File: config.mk
export PLATFORM = asap7
export DESIGN_NAME = vga_scan_ctrl
export DESIGN_NICKNAME = d
export VERILOG_FILES = /design/src/rtl/vga_scan_ctrl.sv
export SDC_FILE = /design/constraint.sdc
export NUM_CORES = 1
export LEC_CHECK = 0
export BUFFER_PORTS_ARGS = -buffer_cell BUFx4_ASAP7_75t_R
export CAP_MARGIN = 15
export CORE_MARGIN = 0.5
export CORE_UTILIZATION = 50
export CORNER = BC
export DETAILED_ROUTE_END_ITERATION = 8
export GPL_TIMING_DRIVEN = 0
export MAX_ROUTING_LAYER = M5
export PLACE_DENSITY = 0.79
export SLEW_MARGIN = 20
export SYNTH_ARGS = -nofsm -noshare
export SYNTH_HDL_FRONTEND = slang
export SYNTH_SLANG_ARGS = --single-unit
export TNS_END_PERCENT = 30
File: constraint.sdc
# times in ps, capacitances in fF
create_clock -name CLOCK_50 -period 260 [get_ports CLOCK_50]
set_input_delay 39 -clock CLOCK_50 [delete_from_list [all_inputs] [get_ports CLOCK_50]]
set_output_delay 39 -clock CLOCK_50 [all_outputs]
set_load 5 [all_outputs]
File: src/rtl/vga_scan_ctrl.sv
// VGA timing controller: halves CLOCK_50 into a pixel tick, walks H/V scan FSMs, requests one
// pixel per visible position and drives the DAC/sync pins with a fixed one-pixel-period latency.
module vga_scan_ctrl #(
    parameter int unsigned H_ACTIVE = 640,
    parameter int unsigned H_FP     = 16,
    parameter int unsigned H_SYNC   = 96,
    parameter int unsigned H_BP     = 48,
    parameter int unsigned V_ACTIVE = 480,
    parameter int unsigned V_FP     = 10,
    parameter int unsigned V_SYNC   = 2,
    parameter int unsigned V_BP     = 33,
    parameter bit          SYNC_LOW = 1'b1
) (
    input  logic       CLOCK_50,
    input  logic       reset,
    input  logic       enable,
    input  logic [7:0] pix_r,
    input  logic [7:0] pix_g,
    input  logic [7:0] pix_b,
    output logic       req_valid,
    output logic [9:0] req_x,
    output logic [9:0] req_y,
    output logic       frame_start,
    output logic       VGA_CLK,
    output logic       VGA_HS,
    output logic       VGA_VS,
    output logic       VGA_BLANK_N,
    output logic       VGA_SYNC_N,
    output logic [7:0] VGA_R,
    output logic [7:0] VGA_G,
    output logic [7:0] VGA_B
);

    typedef enum logic [1:0] {StAct, StFp, StSync, StBp} scan_state_e;

    localparam int unsigned H_TOTAL = H_ACTIVE + H_FP + H_SYNC + H_BP;
    localparam int unsigned V_TOTAL = V_ACTIVE + V_FP + V_SYNC + V_BP;

    localparam logic [9:0] HEndAct  = 10'(H_ACTIVE - 1);
    localparam logic [9:0] HEndFp   = 10'(H_ACTIVE + H_FP - 1);
    localparam logic [9:0] HEndSync = 10'(H_ACTIVE + H_FP + H_SYNC - 1);
    localparam logic [9:0] HEndTot  = 10'(H_TOTAL - 1);
    localparam logic [9:0] VEndAct  = 10'(V_ACTIVE - 1);
    localparam logic [9:0] VEndFp   = 10'(V_ACTIVE + V_FP - 1);
    localparam logic [9:0] VEndSync = 10'(V_ACTIVE + V_FP + V_SYNC - 1);
    localparam logic [9:0] VEndTot  = 10'(V_TOTAL - 1);

    function automatic scan_state_e step(input scan_state_e st, input logic [9:0] cnt,
                                         input logic [9:0] e_act, input logic [9:0] e_fp,
                                         input logic [9:0] e_sync, input logic [9:0] e_tot);
        step = st;
        unique case (st)
            StAct:  if (cnt == e_act)  step = StFp;
            StFp:   if (cnt == e_fp)   step = StSync;
            StSync: if (cnt == e_sync) step = StBp;
            StBp:   if (cnt == e_tot)  step = StAct;
        endcase
    endfunction

    logic        tick_q, tick_d;
    logic [9:0]  h_cnt_q, h_cnt_d, v_cnt_q, v_cnt_d;
    scan_state_e h_st_q, h_st_d, v_st_q, v_st_d;
    logic        cap_q, cap_d;
    logic [23:0] hold_q, hold_d;
    logic        s1_act_q, s1_act_d, s1_hs_q, s1_hs_d, s1_vs_q, s1_vs_d;
    logic        blank_n_q, blank_n_d, hs_q, hs_d, vs_q, vs_d;
    logic [23:0] rgb_q, rgb_d;

    logic ptick, active, h_wrap;

    assign ptick  = enable & tick_q;
    assign active = (h_st_q == StAct) && (v_st_q == StAct);
    assign h_wrap = (h_cnt_q == HEndTot);

    assign req_valid   = ptick & active;
    assign req_x       = h_cnt_q;
    assign req_y       = v_cnt_q;
    assign frame_start = ptick && (h_cnt_q == 10'd0) && (v_cnt_q == 10'd0);

    always_comb begin
        tick_d    = ~tick_q;
        h_cnt_d   = h_cnt_q;
        v_cnt_d   = v_cnt_q;
        h_st_d    = h_st_q;
        v_st_d    = v_st_q;
        cap_d     = req_valid;
        hold_d    = hold_q;
        s1_act_d  = s1_act_q;
        s1_hs_d   = s1_hs_q;
        s1_vs_d   = s1_vs_q;
        blank_n_d = blank_n_q;
        hs_d      = hs_q;
        vs_d      = vs_q;
        rgb_d     = rgb_q;

        // Source answers in the non-tick cycle right after its request.
        if (cap_q) hold_d = {pix_r, pix_g, pix_b};

        if (ptick) begin
            h_cnt_d = h_wrap ? 10'd0 : h_cnt_q + 10'd1;
            h_st_d  = step(h_st_q, h_cnt_q, HEndAct, HEndFp, HEndSync, HEndTot);
            if (h_wrap) begin
                v_cnt_d = (v_cnt_q == VEndTot) ? 10'd0 : v_cnt_q + 10'd1;
                v_st_d  = step(v_st_q, v_cnt_q, VEndAct, VEndFp, VEndSync, VEndTot);
            end
            // Position flags wait one pixel period so they leave with the fetched pixel.
            s1_act_d  = active;
            s1_hs_d   = (h_st_q == StSync);
            s1_vs_d   = (v_st_q == StSync);
            blank_n_d = s1_act_q;
            hs_d      = s1_hs_q ^ SYNC_LOW;
            vs_d      = s1_vs_q ^ SYNC_LOW;
            rgb_d     = s1_act_q ? hold_q : 24'd0;
        end

        if (!enable) begin
            tick_d    = 1'b0;
            h_cnt_d   = 10'd0;
            v_cnt_d   = 10'd0;
            h_st_d    = StAct;
            v_st_d    = StAct;
            cap_d     = 1'b0;
            hold_d    = 24'd0;
            s1_act_d  = 1'b0;
            s1_hs_d   = 1'b0;
            s1_vs_d   = 1'b0;
            blank_n_d = 1'b0;
            hs_d      = SYNC_LOW;
            vs_d      = SYNC_LOW;
            rgb_d     = 24'd0;
        end
    end

    always_ff @(posedge CLOCK_50 or posedge reset) begin
        if (reset) begin
            tick_q    <= 1'b0;
            h_cnt_q   <= 10'd0;
            v_cnt_q   <= 10'd0;
            h_st_q    <= StAct;
            v_st_q    <= StAct;
            cap_q     <= 1'b0;
            hold_q    <= 24'd0;
            s1_act_q  <= 1'b0;
            s1_hs_q   <= 1'b0;
            s1_vs_q   <= 1'b0;
            blank_n_q <= 1'b0;
            hs_q      <= SYNC_LOW;
            vs_q      <= SYNC_LOW;
            rgb_q     <= 24'd0;
        end else begin
            tick_q    <= tick_d;
            h_cnt_q   <= h_cnt_d;
            v_cnt_q   <= v_cnt_d;
            h_st_q    <= h_st_d;
            v_st_q    <= v_st_d;
            cap_q     <= cap_d;
            hold_q    <= hold_d;
            s1_act_q  <= s1_act_d;
            s1_hs_q   <= s1_hs_d;
            s1_vs_q   <= s1_vs_d;
            blank_n_q <= blank_n_d;
            hs_q      <= hs_d;
            vs_q      <= vs_d;
            rgb_q     <= rgb_d;
        end
    end

    assign VGA_CLK     = tick_q;
    assign VGA_HS      = hs_q;
    assign VGA_VS      = vs_q;
    assign VGA_BLANK_N = blank_n_q;
    assign VGA_SYNC_N  = 1'b0;
    assign VGA_R       = rgb_q[23:16];
    assign VGA_G       = rgb_q[15:8];
    assign VGA_B       = rgb_q[7:0];

endmodule

==> flow_summary.yaml, run 1 <==
sta:
  maxSlewHeadroom_pct: 71.14
  layout_setup_ws_ps: 13.09
  min_period_ps: 246.9
  fin_skew_ps: 3.095
  hold_violations: 0
  rsz0062_at_grt: "no"
  drv_slew: 0
  timing.hold.ws_ps: 13.07
  min_period_over_period_pct: 94.97
  fmax_mhz: 4050
  tns_ps: 0
  setup_viol: 0
  tightest_slew_ps: 92.34
yosys:
  synthFlopType: "DFFASRHQNx1"
  yosysWarnings: 1
  synth.distinct_cells: 39
  ys_ff_latch: 80
  async_flop_share_pct: 100.0
  syn_inst: 391
  syn_area_um2: 58.99
  syn_avg_cell_area_um2: 0.1509
  synth-seq-area-share_pct: 51.41
global_routing:
  grt_usage_pct: 13.18
  grt_pass1_vias: 3815
  globalRouteOverflowTotal: 0
  grt_pass1_wl_um: 1789
  grt_max_degree: 32
layout:
  fillers: 629
  final_nets: 586
  final_util_pct: 64.10
  drive_gt1_share_pct: 33.39
  final_cell_count_no_fill: 643
  diodes: 0
  synthToLayoutAreaGrowth_pct: 26.74
  stdcell_area_um2: 74.77
setup_path:
  start_kind: "flop"
  rr_worst_depth: 6
  endpoint_kind: "flop"
  required_ps: 294
  worstSetupPathType: "flop to flop"
  arrival_ps: 281
  path_max_fanout: 8
placement:
  place.gp.congestion: 0.5661
  post-place-cells: 627
  detailed_place_hpwl_um: 819.4
  io_buffer_count: 75
  dp_slack_ps: 19.20
  place_area_um2: 73.09
clocking:
  cts_tree: "done"
  clock-root-buffer: "BUFx4"
  cts_hold_buf: 0
  clk_pin_slew_worst_paths_ps: 18
  cts_sinks: 80
  numCtsBuffers: 9
  ctsLongestPathBuffers: 2
  cts.htree.levels: 3
  insertion_delay_ps: 48
drt:
  wirelength_um: 1082
  wl_per_cell_um: 1.683
  drt-vias-per-instance: 6.263
  first_pass_iters: 3
  ant_nets: 0
  first_iter_violations: 133
  num_vias: 4027
  drc: 0
floorplanning:
  coreArea_um2: 116.6
  fp.dieW_um: 11.86
  die-area_um2: 140.7
  rows: 40
  start_util_pct: 50.58
  die_y_um: 11.86
  pin_count: 78
power:
  vdd_ir_drop_max_mv: 5.724
  leakagePower_nw: 37.46
  p_total_mw: 0.7119
  p_per_area_nw_per_um2: 9522
run:
  cap_violations: 0
worst_hold_path:
  hold_class: "input port to asynchronous set/reset pin"
outcome:
  status: "finished clean"
worst paths after layout:
check	slack, ps	start	to
max	13	req_x[2]	req_y[5]
min	13	reset	hold_q[0]
max reg2reg	13	req_x[2]	req_y[5]
min reg2reg	38	VGA_BLANK_N	VGA_BLANK_N
max in group asynchronous	180	reset	VGA_VS
min in group CLOCK_50	18	pix_g[7]	hold_q[15]
report_power, final:
part	leakage, nW	switching [mW]	total, mW	internal [mW]
Combinational	28.1	0.0781	0.130	0.0522
Clock	1.22	0.164	0.288	0.123
Sequential	8.15	0.0123	0.294	0.282
Total	37.5	0.255	0.712	0.457
worst max-delay path, cell delays in order (launching register included):
cell and delay (ps):
DFFASRHQNx1 59, OR5x2 52, OR5x1 36, BUFx6f 17, AO21x1 27, XNOR2x2 25, AND2x2 14
cells in the mapped netlist (2+ instances only):
| library cell | instances | area [µm²] |
|---|---|---|
| OR4x1 | 5 | 0.5103 |
| AO21x1 | 11 | 0.9623 |
| OA21x2 | 3 | 0.3062 |
| AO22x1 | 2 | 0.2624 |
| AND3x1 | 16 | 1.400 |
| BUFx2 | 20 | 1.458 |
| OR3x4 | 3 | 0.3937 |
| OR3x1 | 12 | 1.050 |
| DFFASRHQNx1 | 80 | 30.33 |
| OAI22x1 | 24 | 3.499 |
| OR2x2 | 10 | 0.8748 |
| OR5x1 | 6 | 0.6998 |
| INVx1 | 57 | 2.493 |
| OAI21x1 | 31 | 3.616 |
| NOR3x1 | 2 | 0.3208 |
| OA211x2 | 6 | 0.6998 |
| XOR2x2 | 2 | 0.3208 |
| AND2x2 | 34 | 2.974 |
| NOR2x1 | 4 | 0.3499 |
| AND4x1 | 6 | 0.6124 |
| XNOR2x2 | 5 | 0.8019 |
| NAND2x1 | 35 | 3.062 |
flip-flops by register name, summed over array words and instances, names as in the netlist:
name         cells
h_st_q           2
VGA_HS           1
s1_act_q         1
hold_q          24
VGA_VS           1
req_y           10
s1_hs_q          1
rgb_q           24
VGA_CLK          1
req_x           10
VGA_BLANK_N      1
s1_vs_q          1
v_st_q           2
cap_q            1
metal layers:
layer | up-vias | track usage, % | routed length, µm
M7 | - | - | 0
M6 | 0 | - | 0
M5 | 0 | 2.494 | 23
M4 | 42 | 2.939 | 93
M3 | 224 | 20.15 | 559
M2 | 2213 | 24.26 | 406
M1 | 1548 | - | -
area by class of cell:
cell class / count / area, µm² / area share (%)
multi-input combinational: 228 / 24.22 / 32.39
clock inverter: 4 / 0.3499 / 0.4680
clock buffer: 11 / 1.225 / 1.638
sequential: 80 / 30.33 / 40.56
tap: 80 / 2.333 / 3.120
inverter: 58 / 2.581 / 3.452
timing repair buffer: 78 / 8.384 / 11.21
buffer: 23 / 1.808 / 2.418
tie: 81 / 3.543 / 4.739
cells in the final DEF, fill, tap and decap left out, types with 2 or more instances in the layout:
master / n
AND2x2: 34
AND3x1: 16
AND4x1: 6
AO21x1: 11
AO22x1: 2
BUFx16f: 2
BUFx2: 21
BUFx3: 2
BUFx4: 84
DFFASRHQNx1: 80
INVx1: 55
INVx2: 3
INVx4: 2
NAND2x1: 35
NOR2x1: 4
NOR3x1: 2
OA211x2: 6
OA21x2: 3
OAI21x1: 31
OAI22x1: 24
OR2x2: 10
OR3x1: 12
OR3x4: 3
OR4x1: 5
OR5x1: 6
TIEHIx1: 80
XNOR2x2: 5
XOR2x2: 2
kinds of logic (layout without fill, tap and decap cells):
group	after synthesis	in the layout	share of synthesized area, %
DFF	80	80	51.41
buffers and inverters	81	174	7.390
other	2	81	0.1483
and+or+nand+nor	139	139	22.15
xor gates and xnor gates	7	7	1.903
AOI/OAI and AO/OA	82	82	17.00
what timing repair did:
action / in CTS / in global routing
setup buffers: 1 / 0
setup endpoints to repair: 1 / 1
resized for setup: 0 / 1
endpoints found under the hold margin: 0 / 0
No activity file was read; power rests on OpenSTA's default activity.
==> run 2, diff against run 1 <==
- CORE_ASPECT_RATIO: default -> 1.25
==> flow_summary.yaml, run 2 (synthesis gave the netlist of run 1 again) <==
outcome:
  status: "finished clean"
sta:
  hold_violations: 0
  drv_slew: 0
  maxSlewHeadroom_pct: 81.48
  rsz0062_at_grt: "no"
  min_period_over_period_pct: 97.32
  tightest_slew_ps: 59.26
  fin_skew_ps: 3.098
  setup_viol: 0
  fmax_mhz: 3952
  min_period_ps: 253.0
worst_hold_path:
  hold_class: "input port to asynchronous set/reset pin"
power:
  vdd_ir_drop_max_mv: 3.510
  p_per_area_nw_per_um2: 9699
  leakagePower_nw: 37.76
layout:
  final_cell_count_no_fill: 652
  final_nets: 586
  most-common-layout-cells: "BUFx4, DFFASRHQNx1, TIEHIx1, INVx1, NAND2x1"
  fillers: 619
  stdcell_area_um2: 75.32
  synthToLayoutAreaGrowth_pct: 27.68
  reg_top3: "hold_q: 24 flops, rgb_q: 24 flops"
  drive_gt1_share_pct: 33.51
  layout_commonest_cell: "BUFx4"
  diodes: 0
placement:
  post-place-cells: 636
  place_area_um2: 73.53
  io_buffer_count: 75
  place.gp.congestion: 0.5526
  detailed_place_hpwl_um: 863
global_routing:
  grt_pass1_wl_um: 1852
  grt_pass1_vias: 3929
  globalRouteOverflowTotal: 0
  grt_usage_pct: 13.49
  grt_max_degree: 28
drt:
  drt-vias-per-instance: 6.400
  drc: 0
  num_vias: 4173
  first_iter_violations: 75
  wl_per_cell_um: 1.730
  first_pass_iters: 2
  ant_nets: 0
  wirelength_um: 1128
setup_path:
  start_kind: "flop"
  required_ps: 221
  rr_worst_depth: 6
  arrival_ps: 214
  r2r_start: "req_x[2]"
  path_max_fanout: 10
  endpoint_kind: "output port"
  worstSetupPathType: "flop to output port"
  r2r-end: "req_y[5]"
  rrSetupSlack_ps: 12
clocking:
  cts_hold_buf: 0
  cts_tree: "done"
  cts.htree.levels: 3
  clk_pin_slew_worst_paths_ps: 20
  cts_sinks: 80
  insertion_delay_ps: 48
  clock-root-buffer: "BUFx4"
  ctsLongestPathBuffers: 2
  numCtsBuffers: 9
floorplanning:
  start_util_pct: 51.37
  coreArea_um2: 114.8
  die-area_um2: 140.8
  pin_count: 78
  rows: 44
  die_y_um: 13.14
  fp.dieW_um: 10.72
run:
  cap_violations: 0
## run 2: final cells by class
cell class,instances,area (µm²),area share [%]
Tie cell,81,3.543,4.704
Clock inverter,5,0.4666,0.6194
Sequential cell,80,30.33,40.26
Buffer,23,1.852,2.458
Tap cell,88,2.566,3.407
Inverter,58,2.581,3.426
Clock buffer,11,1.268,1.684
Timing Repair Buffer,78,8.500,11.29
Multi-Input combinational cell,228,24.22,32.15
## run 2: worst max-delay path by stage
stage	from	end	slack, ps	cells past startpoint
4_1_cts	VGA_CLK	frame_start	7	5
3_3_place_gp	reset	VGA_HS	-60	2
2_1_floorplan	reset	VGA_HS	10	1
3_5_place_dp	req_x[2]	req_y[5]	18	6
5_1_grt	VGA_CLK	frame_start	0.5	5
6_report	VGA_CLK	frame_start	7	5
## run 2: critical path, stage by stage (launching register included)
cell and delay, ps:
DFFASRHQNx1 55, BUFx4f 25, INVx2 14, AND4x1 24, AND4x1 24, BUFx4 22
## run 2: power by group
group | switching (mW) | internal (mW)
combinational | 0.0786 | 0.0528
clock | 0.174 | 0.131
sequential | 0.0128 | 0.281
total | 0.266 | 0.465
## run 2: stage by stage
step                power (mW)  util [%]  TNS [ps]  hold slack (ps)  setup WS (ps)
floorplan               0.3929         -         0            37.16          9.732
finish                  0.7305     65.59         0            4.843          6.967
detailed placement      0.4331     64.03         0            38.41          17.62
global route            0.7556     65.59         0            3.620         0.5045
global placement        0.4264     63.28    -119.5            38.36         -59.77
CTS                     0.7320     65.57         0            5.203          6.669
## run 2: routing by layer
layer  vias to the layer above  track usage, %  wire length, µm
M7                           -               -                0
M2                        2314           23.93              389
M4                          47           2.412              107
M3                         263           21.20              596
M1                        1549               -                -
M6                           0               -                0
M5                           0           3.298               34
## run 2: what timing repair did
item	CTS	global route
pin swaps	0	0
setup endpoints to repair	1	1
endpoints found under the hold margin	0	0
gates resized for setup	2	1
setup buffers	0	0
==> run 3, diff against run 2 <==
- ABC_AREA: default -> 1
- PLACE_DENSITY: 0.79 -> 0.78
==> flow_summary.yaml, run 3 <==
drt:
  drc: 0
  wirelength_um: 1213
  first_iter_violations: 94
  route.m4.wl_um: 101
  drt-m2-wl_um: 434
  drt-vias-per-instance: 6.396
  first_pass_iters: 4
  num_vias: 4439
  dr.max_layer_used: "M5"
  ant_nets: 0
  wl_m3_um: 637
  wl_per_cell_um: 1.748
clocking:
  clk_pin_slew_worst_paths_ps: 23
  numCtsBuffers: 9
  cts_tree: "done"
  clock-root-buffer: "BUFx4"
  cts.htree.levels: 3
  cts_sinks: 80
  ctsLongestPathBuffers: 2
  insertion_delay_ps: 49
yosys:
  syn_avg_cell_area_um2: 0.1429
  yosysMostFrequentCell: "INVx1"
  yosysWarnings: 1
  synth_top_area_share_pct: 49.37
  synthFlopType: "DFFASRHQNx1"
  synth_area_leader_cell: "DFFASRHQNx1"
  async_flop_share_pct: 100.0
  syn_inst: 430
  synth_common_cells: "INVx1, DFFASRHQNx1, NOR2x1"
  synth.area.top_cells: "DFFASRHQNx1, INVx1, AO22x1, NOR2x1, AO32x1"
  synth-seq-area-share_pct: 49.37
  synth.distinct_cells: 33
  syn_area_um2: 61.43
  ys_ff_latch: 80
sta:
  fin_skew_ps: 3.578
  min_period_ps: 250.9
  maxSlewHeadroom_pct: 70.51
  rsz0062_at_grt: "no"
  drv_slew: 0
  setup_viol: 0
  hold_violations: 0
  min_period_over_period_pct: 96.49
  tns_ps: 0
  timing.hold.ws_ps: 4.261
  fmax_mhz: 3986
  tightest_slew_ps: 94.38
setup_path:
  rr_worst_depth: 8
  r2r_start: "req_x[0]"
  worstSetupPathType: "flop to output port"
  endpoint_kind: "output port"
  arrival_ps: 212
  cp-startpoint: "req_y[0]"
  crit_end: "frame_start"
  start_kind: "flop"
  required_ps: 221
  path_max_fanout: 6
  rrSetupSlack_ps: 26
  r2r-end: "v_st_q[1]"
layout:
  synthToLayoutAreaGrowth_pct: 27.51
  layout_commonest_cell: "INVx1"
  diodes: 0
  final_cell_count_no_fill: 694
  final_util_pct: 65.59
  reg_top3: "hold_q: 24 flops, rgb_q: 24 flops"
  drive_gt1_share_pct: 24.83
  most-common-layout-cells: "INVx1, BUFx4, DFFASRHQNx1, TIEHIx1, NOR2x1"
  final_nets: 626
power:
  vdd_ir_drop_max_mv: 4.956
  leakagePower_nw: 37.09
  p_total_mw: 0.9717
  p_per_area_nw_per_um2: 12410
floorplanning:
  pin_count: 78
  start_util_pct: 51.44
  die_y_um: 13.39
  rows: 45
  coreArea_um2: 119.4
  die-area_um2: 146.1
  fp.dieW_um: 10.91
global_routing:
  globalRouteOverflowTotal: 0
  grt_pass1_vias: 4284
  grt_max_degree: 34
  grt_usage_pct: 13.95
  grt_pass1_wl_um: 2017
worst_hold_path:
  hold_class: "input port to flop"
placement:
  io_buffer_count: 75
  place.gp.congestion: 0.5673
  detailed_place_hpwl_um: 924.5
  post-place-cells: 676
outcome:
  status: "finished clean"
run:
  cap_violations: 0
## run 3: cell count changes in the layout (fill, tap and decap cells not counted), moves of 10 or more
cell | before | now
OR3x1 | 12 | 0
OR2x2 | 10 | 0
INVx1 | 55 | 93
OAI21x1 | 31 | 15
AND2x2 | 34 | 10
AO22x1 | 2 | 26
AOI21x1 | 0 | 13
NOR2x1 | 4 | 39
AO32x1 | 1 | 27
OAI22x1 | 24 | 1
## run 3: worst min-delay path by stage
stage | start | to | slack (ps) | depth (start not counted)
after CTS | pix_r[0] | hold_q[16] | 3 | 2
after floorplan | VGA_VS | VGA_VS | 38 | 1
after global routing | pix_r[0] | hold_q[16] | 1 | 2
final | pix_r[0] | hold_q[16] | 4 | 2
after detailed placement | VGA_VS | VGA_VS | 40 | 1
after global placement | VGA_VS | VGA_VS | 40 | 1
## run 3: per-stage QoR
stage               setup slack, ps  cell area (µm²)
global placement             -53.62            75.16
CTS                           4.293            78.22
finish                        9.125            78.32
floorplan                     9.732            64.88
detailed placement            35.74            75.76
global route                 0.8982            78.32
## run 3: layer usage
metal,vias up,track usage [%]
M1,1655,-
M2,2457,24.15
M3,272,22.65
M4,55,1.851
M5,0,3.775
M6,0,-
M7,-,-
## run 3: kinds of logic (layout without fill, tap and decap cells)
group | Yosys count | after routing | share of synthesized area [%]
xor gates and xnor gates | 3 | 3 | 0.7833
AOI/OAI and AO/OA | 106 | 106 | 20.08
other | 2 | 81 | 0.1424
DFF | 80 | 80 | 49.37
and+or+nand+nor | 119 | 119 | 19.63
buffers and inverters | 120 | 215 | 9.993
## run 3: timing repair
| action | CTS | global route |
|---|---|---|
| cloned | 0 | 0 |
| resized for setup | 0 | 1 |
| setup endpoints to repair | 1 | 1 |
| pin swaps | 0 | 0 |
| setup buffers | 1 | 1 |
| hold buffers | 0 | 0 |
## run 3: final cells by class
cell class | count | area [µm²]
Buffer | 19 | 1.618
Clock buffer | 9 | 0.9185
Clock inverter | 7 | 1.458
Fill cell | 647 | 41.09
Inverter | 101 | 4.549
Multi-Input combinational cell | 228 | 24.87
Sequential cell | 80 | 30.33
Tap cell | 90 | 2.624
Tie cell | 81 | 3.543
Timing Repair Buffer | 79 | 8.413
## run 3: where the power goes
part	total [mW]	leakage [nW]	internal (mW)	switching, mW
Combinational	0.309	27.6	0.117	0.192
Clock	0.314	1.36	0.111	0.203
Sequential	0.349	8.15	0.319	0.0296
## run 3: critical path: stages (launching register included)
cell and delay, ps:
DFFASRHQNx1 42, BUFx3 19, NAND2x1 13, INVx1 14, AND5x1 29, AND4x1 22
BUFx4 22
